### src/rtl/dmem_arbiter.sv
// Two-port data-memory arbiter and access sequencer.
// Port 0 is the CPU load/store path and port 1 is the program/debug loader.
// The block grants the single memory port to one requester at a time, using
// round-robin on conflict. Each access runs over LAT memory cycles and is
// followed by a one-cycle done pulse that carries the load data.
module dmem_arbiter #(
  parameter int unsigned DW  = 32,
  parameter int unsigned AW  = 32,
  parameter int unsigned LAT = 1
) (
  input  logic          clk,
  input  logic          rst,

  input  logic          r0_req_i,
  input  logic          r0_we_i,
  input  logic [AW-1:0] r0_addr_i,
  input  logic [DW-1:0] r0_wdata_i,
  input  logic [1:0]    r0_type_i,
  input  logic          r0_sign_i,
  output logic          r0_gnt_o,
  output logic          r0_done_o,
  output logic [DW-1:0] r0_rdata_o,

  input  logic          r1_req_i,
  input  logic          r1_we_i,
  input  logic [AW-1:0] r1_addr_i,
  input  logic [DW-1:0] r1_wdata_i,
  input  logic [1:0]    r1_type_i,
  input  logic          r1_sign_i,
  output logic          r1_gnt_o,
  output logic          r1_done_o,
  output logic [DW-1:0] r1_rdata_o,

  output logic          mem_we_o,
  output logic [AW-1:0] mem_addr_o,
  output logic [DW-1:0] mem_wdata_o,
  output logic [1:0]    mem_type_o,
  output logic          mem_sign_o,
  input  logic [DW-1:0] mem_rdata_i,

  output logic          cpu_stall_o,
  output logic          busy_o
);

  // Counter preload: LAT-1 gives exactly LAT cycles in ACCESS.
  localparam logic [2:0] LAT_M1 = 3'(LAT - 1);

  typedef enum logic [1:0] {
    IDLE,
    ACCESS,
    DONE
  } state_t;

  state_t          state_q;
  state_t          state_d;

  logic [2:0]      cnt_q;
  logic            win_q;
  logic            last_q;
  logic [DW-1:0]   rdata_q;

  logic            hold_we_q;
  logic [AW-1:0]   hold_addr_q;
  logic [DW-1:0]   hold_wdata_q;
  logic [1:0]      hold_type_q;
  logic            hold_sign_q;

  logic            any_req;
  logic            pick;
  logic            accept;
  logic            in_access;
  logic            in_done;

  // Winner selection: a lone requester wins; on conflict the port that was
  // not served last wins.
  always_comb begin
    any_req = r0_req_i | r1_req_i;
    if (r0_req_i && r1_req_i) begin
      pick = ~last_q;
    end else begin
      pick = r1_req_i;
    end
  end

  // A request is accepted only from IDLE; rst gating keeps the grant low
  // while reset is asserted.
  always_comb begin
    accept    = rst && (state_q == IDLE) && any_req;
    in_access = (state_q == ACCESS);
    in_done   = (state_q == DONE);
  end

  // State register.
  always_ff @(posedge clk or negedge rst) begin
    if (!rst) begin
      state_q <= IDLE;
    end else begin
      state_q <= state_d;
    end
  end

  // Next-state logic.
  always_comb begin
    state_d = state_q;
    case (state_q)
      IDLE: begin
        if (accept) begin
          state_d = ACCESS;
        end
      end
      ACCESS: begin
        if (cnt_q == 3'd0) begin
          state_d = DONE;
        end
      end
      DONE: begin
        state_d = IDLE;
      end
      default: begin
        state_d = IDLE;
      end
    endcase
  end

  // Transaction capture, latency counter, read data and last-served pointer.
  always_ff @(posedge clk or negedge rst) begin
    if (!rst) begin
      cnt_q        <= '0;
      win_q        <= 1'b0;
      last_q       <= 1'b1;
      rdata_q      <= '0;
      hold_we_q    <= 1'b0;
      hold_addr_q  <= '0;
      hold_wdata_q <= '0;
      hold_type_q  <= '0;
      hold_sign_q  <= 1'b0;
    end else begin
      if (accept) begin
        win_q <= pick;
        cnt_q <= LAT_M1;
        if (pick) begin
          hold_we_q    <= r1_we_i;
          hold_addr_q  <= r1_addr_i;
          hold_wdata_q <= r1_wdata_i;
          hold_type_q  <= r1_type_i;
          hold_sign_q  <= r1_sign_i;
        end else begin
          hold_we_q    <= r0_we_i;
          hold_addr_q  <= r0_addr_i;
          hold_wdata_q <= r0_wdata_i;
          hold_type_q  <= r0_type_i;
          hold_sign_q  <= r0_sign_i;
        end
      end else if (in_access) begin
        if (cnt_q == 3'd0) begin
          rdata_q <= hold_we_q ? '0 : mem_rdata_i;
        end else begin
          cnt_q <= cnt_q - 3'd1;
        end
      end else if (in_done) begin
        last_q <= win_q;
      end
    end
  end

  // Memory port: driven only in ACCESS; the write strobe is limited to the
  // first ACCESS cycle, recognised by the counter still holding its preload.
  always_comb begin
    mem_we_o    = 1'b0;
    mem_addr_o  = '0;
    mem_wdata_o = '0;
    mem_type_o  = '0;
    mem_sign_o  = 1'b0;
    if (in_access) begin
      mem_we_o    = hold_we_q && (cnt_q == LAT_M1);
      mem_addr_o  = hold_addr_q;
      mem_wdata_o = hold_wdata_q;
      mem_type_o  = hold_type_q;
      mem_sign_o  = hold_sign_q;
    end
  end

  // Requester handshake outputs, CPU stall and busy flag.
  always_comb begin
    r0_gnt_o    = accept && !pick;
    r1_gnt_o    = accept && pick;
    r0_done_o   = in_done && !win_q;
    r1_done_o   = in_done && win_q;
    r0_rdata_o  = r0_done_o ? rdata_q : '0;
    r1_rdata_o  = r1_done_o ? rdata_q : '0;
    cpu_stall_o = r0_req_i && !r0_done_o;
    busy_o      = (state_q != IDLE);
  end

endmodule

### config.mk
export PLATFORM = asap7
export DESIGN_NAME = dmem_arbiter
export DESIGN_NICKNAME = d
export VERILOG_FILES = /design/src/rtl/dmem_arbiter.sv
export SDC_FILE = /design/constraint.sdc
export NUM_CORES = 1
export LEC_CHECK = 0
export ABC_CLOCK_PERIOD_IN_PS = 242
export BUFFER_PORTS_ARGS = -buffer_cell BUFx3_ASAP7_75t_R
export CAP_MARGIN = 10
export CORE_AREA = 2.5 2.5 18 18.2
export CORNER = TC
export CTS_BUF_LIST = BUFx4_ASAP7_75t_R BUFx8_ASAP7_75t_R
export CTS_CLUSTER_DIAMETER = 50
export DETAILED_ROUTE_END_ITERATION = 12
export DIE_AREA = 0 0 20.5 20.7
export GPL_TIMING_DRIVEN = 0
export PLACE_DENSITY = 0.68
export RECOVER_POWER = 100
export SLEW_MARGIN = 20
export SYNTH_ARGS = -nofsm -noshare
export SYNTH_HDL_FRONTEND = slang
export SYNTH_SLANG_ARGS = --single-unit
### constraint.sdc
# times in ps, capacitances in fF
create_clock -name clk -period 242 [get_ports clk]
set_input_delay 24.2 -clock clk [delete_from_list [all_inputs] [get_ports clk]]
set_output_delay 24.2 -clock clk [all_outputs]
set_load 0.5 [all_outputs]
==> results of run 1 <==
cell usage after synthesis:
cell type | number | area, um^2
OR3x1 | 3 | 0.2624
AO32x1 | 1 | 0.1166
AND2x2 | 72 | 6.299
NAND3x1 | 1 | 0.1604
NAND2x1 | 3 | 0.2624
OAI21x1 | 1 | 0.1166
INVx1 | 109 | 4.768
INVx2 | 1 | 0.05832
OA21x2 | 102 | 10.41
AO21x1 | 36 | 3.149
DFFASRHQNx1 | 107 | 40.56
AND3x4 | 1 | 0.2041
BUFx6f | 8 | 1.166
NOR3x1 | 1 | 0.1604
BUFx3 | 1 | 0.08748
AO221x1 | 68 | 9.914
BUFx2 | 60 | 4.374
NOR2x1 | 67 | 5.861
TIEHIx1 | 1 | 0.04374
AND3x1 | 68 | 5.949
OA211x2 | 1 | 0.1166
layer usage:
| metal | global-route usage (%) | vias up |
|---|---|---|
| M2 | 19.40 | 5002 |
| M1 | - | 3496 |
| M3 | 17.48 | 720 |
| M4 | 5.896 | 176 |
| M5 | 4.623 | 0 |
| M6 | 0 | 0 |
| M7 | 0 | - |
repair_timing:
action,4_1_cts,5_1_grt
hold endpoints to repair,136,117
hold buffers,110,26
resized for setup,158,49
cloned,21,4
setup endpoints to repair,239,238
setup buffers,26,7
pin swaps,2,2
path summary, 6_finish.rpt:
| check | from | end | slack (ps) | depth (start not counted) |
|---|---|---|---|---|
| hold / removal | r1_wdata_i[6] | hold_wdata_q[6] | 3 | 4 |
| hold reg to reg | hold_addr_q[18] | hold_addr_q[18] | 70 | 2 |
| max in group asynchronous | rst | hold_wdata_q[15] | 144 | 4 |
| setup reg to reg | state_q[0] | hold_we_q | -51 | 9 |
| setup / recovery | state_q[1] | r1_rdata_o[18] | -62 | 6 |
| min in group asynchronous | rst | hold_wdata_q[18] | 7 | 4 |
flip-flops by register name, summed over array words and instances, names as in the netlist:
name / cells
hold_addr_q: 32
hold_type_q: 2
state_q: 2
cnt_q: 3
hold_wdata_q: 32
rdata_q: 32
last_q: 1
hold_we_q: 1
hold_sign_q: 1
win_q: 1
power by group:
| group | leakage (uW) | internal [uW] | switching (uW) |
|---|---|---|---|
| Combinational | 0.123 | 587 | 433 |
| Sequential | 0.0196 | 751 | 132 |
| Clock | 0.00193 | 99.2 | 178 |
final cells by class:
type / instances / share of cell area [%]
timing repair buffer: 496 / 29.01
multi-input combinational: 425 / 28.79
sequential: 107 / 26.40
buffer: 66 / 6.111
inverter: 110 / 3.226
tie: 107 / 3.046
tap: 114 / 2.163
clock buffer: 11 / 0.7781
clock inverter: 5 / 0.4175
timing repair inverter: 1 / 0.06642
cell families (layout without fill, tap and decap cells):
| logic type | after synthesis | after routing | synth area share (%) |
|---|---|---|---|
| flip-flops | 107 | 107 | 43.13 |
| buffers and inverters | 179 | 689 | 11.12 |
| AND/OR/NAND/NOR | 216 | 216 | 20.37 |
| AO/OA/AOI/OAI | 209 | 209 | 25.33 |
| other | 1 | 107 | 0.04651 |
per-stage QoR:
| stage | utilization [%] | instances | worst slack [ps] | total power, uW |
|---|---|---|---|---|
| 5_1_grt | 64.65 | 1442 | -73.17 | 2260 |
| 6_report | 64.65 | 1442 | -61.68 | 2181 |
| 3_5_place_dp | 54.63 | 1242 | -116.5 | 1739 |
| 4_1_cts | 62.99 | 1413 | -59.23 | 2145 |
| 3_3_place_gp | 54.25 | 1240 | -161.0 | 1728 |
| 2_1_floorplan | - | 818 | 4.856 | 1453 |
tightest hold or removal path: stages:
cell	delay [ps]
BUFx3	13
AND2x2	18
AO221x1	22
OA21x2	16
==> run summary, run 1 <==
Final Instance Area - 153.7 um^2
Syn-to-layout area delta - 63.40%
Leak - 0.1447 uW
FF+latch area - 40.56 um^2
Worst-Skew Late Latency - 67 ps
grt total ovfl - 0
Cell Area, Synth - 94.04 um^2
Slew HR - 61.24%
commonest non-fill, non-tap cell in the layout - BUFx3
placeable core area - 237.7 um^2
# DRC - 0
CTS Sinks - 107
first-pass GRT wire length - 5075 um
Final ANT Viol Nets - 0
placer congestion estimate - 0.5429
Crit path max-delay family - buffers and inverters
vias per cell - 6.515
1st-pass router iterations - 4
fin nets - 1495
worst path bufs/invs - 4
# diodes - 0
Final WS setup - -61.68 ps
Critical Path Slowest Stage Cell - DFFASRHQNx1
Fillers - 1265
Setup-failing EPs final - 239
sequential area share after synthesis - 43.13%
Die W - 20.50 um
initial core utilization - 39.57%
worst-path fanout max - 7
1st-iter DRT viols - 197
DR WL/cell - 2.497 um
placed inst area - 129.8 um^2
Final Cycle Share - 125.5%
Multi-input gate area - 44.24 um^2
port bufs - 308
CTS tree - done
startpoint types - flop
PwrDens - 14190 mW/mm^2
max-slew violation count - 0
M4 Wirelength - 563 um
min Tclk post-route - 303.7 ps
Max-Cap Viols - 0
slowest cell delay on critical path - 67 ps
WS Path Type - flop to output port
status - finished with violations
vias in the first global route - 8549
M2 WL - 1166 um
CTS Buf Count - 9
Worst Skew - 4.833 ps
synthesized netlist cell count - 712
crit path cell chain - BUFx6f, OR3x1, BUFx6f, BUFx6f, NOR2x1, BUFx3
Most common cell on crit path - BUFx6f
total wire length - 3600 um
Final Hold Vio Count - 0
violated checks - setup timing
Synth warnings - 1
layout cell share with drive strength beyond 1 - 58.81%
Die Y - 20.70 um
Vias - 9394
Site Rows - 57
M3 WL - 1601 um
HP Class - primary input to flop
worst-margin pin slew - 124.0 ps
Top Layer Used - M5
commonest cells after routing, fill and taps aside - BUFx3, BUFx2, DFFASRHQNx1, TIEHIx1, INVx1
Max Clk Rate - 3293 MHz
crit end category - output port
RSZ-0062 raised after global routing - true
Critical Path AT - 279 ps
Post-Syn Area per Cell - 0.1321 um^2
All-Layer GR Usage - 9.574%
clk slew on worst S/H paths - 35 ps
overall die area - 424.4 um^2
FF+latch count, synth - 107
Max VDD drop - 4923 uV
Required @ worst endpoint - 218 ps
pin count of the biggest net entering global routing - 42
# H-tree levels - 3
library cells used by synthesis - 21
Root Driver - BUFx4
Final Hold Slack - 3.098 ps
final setup TNS - -9989 ps
IO Pins - 310
detailed placement HPWL - 2602 um
Max clock buf depth - 2
(Power assumes the default switching activity.)
==> inputs of run 2 (changes only) <==
Settings changed: CTS_BUF_LIST BUFx4_ASAP7_75t_R BUFx8_ASAP7_75t_R to not set, PLACE_DENSITY 0.68 to 0.79.
==> run 2 against run 1 <==
- the run still ends with setup timing unresolved
- via count shrank 0.11%
- clock skew shrank 0.30 ps
- critical path type unchanged
- fmax shrank 0.39%
- global-route usage grew 0.12 points
- cell area shrank 0.83%
- sequential share of layout area grew 0.22 points
- core utilization shrank 0.54 points
- largest cell class unchanged
- power is essentially flat
- largest power group unchanged
- count of clock-buffer cells in the layout grew 2
==> run summary, run 2 (synthesis gave the netlist of run 1 again) <==
port bufs - 308
Seq pwr share - 39.9%
Worst Skew - 4.529 ps
Psw - 726.5 uW
FF-to-FF setup slack - -43 ps
worst-path fanout max - 11
HP Class - primary input to flop
Final Hold Vio Count - 0
first-pass GRT wire length - 5120 um
Max Clk Rate - 3280 MHz
Max-Cap Viols - 0
All-Layer GR Usage - 9.692%
pin count of the biggest net entering global routing - 40
Multi-input gate area - 43.13 um^2
Die Y - 20.70 um
Power Total - 2183 uW
CTS Buf Count - 9
Leak - 0.1437 uW
worst-margin pin slew - 183.8 ps
worst path bufs/invs - 4
startpoint types - flop
CTS tree - done
PwrDens - 14320 mW/mm^2
biggest regs - hold_addr_q (32), hold_wdata_q (32), rdata_q (32)
Critical Path Slowest Stage Cell - DFFASRHQNx1
Gate power share - 47.0%
Syn-to-layout area delta - 62.03%
commonest cells after routing, fill and taps aside - BUFx3, BUFx2, INVx1, DFFASRHQNx1, TIEHIx1
# DRC - 0
DR WL/cell - 2.520 um
crit end category - output port
Finished Layout Cells - 1441
worst reg2reg path startpoint - state_q[0]
CTS Sinks - 107
max-slew violation count - 0
RSZ-0062 raised after global routing - true
initial core utilization - 39.57%
R2R Path End - hold_wdata_q[25]
Final Instance Area - 152.4 um^2
P_int - 1456 uW
# H-tree levels - 3
CP Depth - 6
slowest cell delay on critical path - 67 ps
IO Pins - 310
Most common cell on crit path - BUFx6f
M2 WL - 1120 um
Final ANT Viol Nets - 0
Crit path max-delay family - buffers and inverters
Slew HR - 42.57%
Sw Ratio - 33.29%
Setup-failing EPs final - 241
Required @ worst endpoint - 218 ps
FF+latch area - 40.56 um^2
crit path cell chain - BUFx6f, OR3x1, BUFx6f, BUFx6f, NOR2x1, BUFx3
1st-iter DRT viols - 303
Max clock buf depth - 2
status - finished with violations
Hold Crit Depth - 4
detailed placement HPWL - 2626 um
total wire length - 3631 um
overall die area - 424.4 um^2
vias per cell - 6.512
commonest non-fill, non-tap cell in the layout - BUFx3
Die W - 20.50 um
Worst-Skew Late Latency - 67 ps
min Tclk post-route - 304.9 ps
WHS Endpoint - rdata_q[7]
# diodes - 0
Final WS setup - -62.87 ps
Vias - 9384
M4 Wirelength - 653 um
vias in the first global route - 8574
grt total ovfl - 0
Site Rows - 57
clk slew on worst S/H paths - 30 ps
Clock Power Share - 13.1%
violated checks - setup timing
WS Path Type - flop to output port
Final Cycle Share - 126.0%
Root Driver - BUFx4
layout cell share with drive strength beyond 1 - 57.27%
fin nets - 1494
Fillers - 1158
M3 WL - 1600 um
min-delay src - mem_rdata_i[7]
R2R depth - 9
Cell Count Post-Placement - 1242
Final Hold Slack - 4.996 ps
Critical Path AT - 281 ps
placer congestion estimate - 0.5498
Max VDD drop - 5407 uV
placeable core area - 237.7 um^2
Setup WS pre-CTS - -86.97 ps
1st-pass router iterations - 4
placed inst area - 129.7 um^2
-- run 2: changes by cell type in the layout (fill, tap and decap cells not counted), moves of 2 or more --
| cell | before | now |
|---|---|---|
| BUFx2 | 169 | 165 |
| BUFx6f | 39 | 37 |
| NOR2x1 | 48 | 66 |
| BUFx24 | 2 | 0 |
| INVx2 | 4 | 2 |
| NOR2x2 | 19 | 1 |
| BUFx12f | 24 | 27 |
| BUFx3 | 325 | 327 |
-- run 2: worst max-delay path by stage --
stage                      to  startpoint  slack [ps]
2_1_floorplan  r0_rdata_o[10]  state_q[0]           5
3_3_place_gp         r0_gnt_o         rst        -160
3_5_place_dp         r0_gnt_o         rst         -87
4_1_cts        r0_rdata_o[27]  state_q[1]         -61
5_1_grt         r0_rdata_o[2]  state_q[1]         -75
6_report       r0_rdata_o[19]  state_q[1]         -63
-- run 2: power groups by stage --
stage	clock, uW	sequential, uW	combinational [uW]
finish	286	871	1030
global route	307	880	1070
CTS	291	867	1010
detailed placement	0	884	854
global placement	0	881	842
floorplan	0	868	584
-- run 2: area by class of cell --
type / count / area share (%)
inverter: 110 / 3.244
tap: 114 / 2.182
multi-input combinational: 425 / 28.30
buffer: 67 / 5.990
tie: 107 / 3.071
timing repair inverter: 1 / 0.05741
sequential: 107 / 26.62
timing repair buffer: 494 / 29.42
clock inverter: 3 / 0.1627
clock buffer: 13 / 0.9473
-- run 2: through the flow --
step | utilization [%] | setup TNS (ps)
after floorplan | - | 0
after global placement | 54.25 | -14137
after detailed placement | 54.58 | -9239
after CTS | 63.13 | -8905
after global routing | 64.11 | -11606
final | 64.11 | -9450
-- run 2: metal layers --
metal  vias up  share of wire [%]  global-route usage (%)
M1        3494                  -                       -
M2        4914                 31                   19.01
M3         800                 44                   17.90
M4         174                 18                   6.803
M5           2                7.1                   4.270
M6           0                  0                       0
M7           -                  0                       0
-- run 2: what timing repair did --
| item | 4_1_cts | 5_1_grt |
|---|---|---|
| setup buffers | 25 | 6 |
| pin swaps | 5 | 0 |
| gates resized for setup | 178 | 10 |
| hold buffers | 112 | 19 |
| endpoints found under the hold margin | 133 | 19 |
| endpoints found under the setup margin | 237 | 241 |
| gates cloned | 22 | 2 |
-- run 2: tightest hold or removal path: cells and delay by family --
family | cells | cell delay [ps]
buffers and inverters | 2 | 31
AOI/OAI and AO/OA | 2 | 34
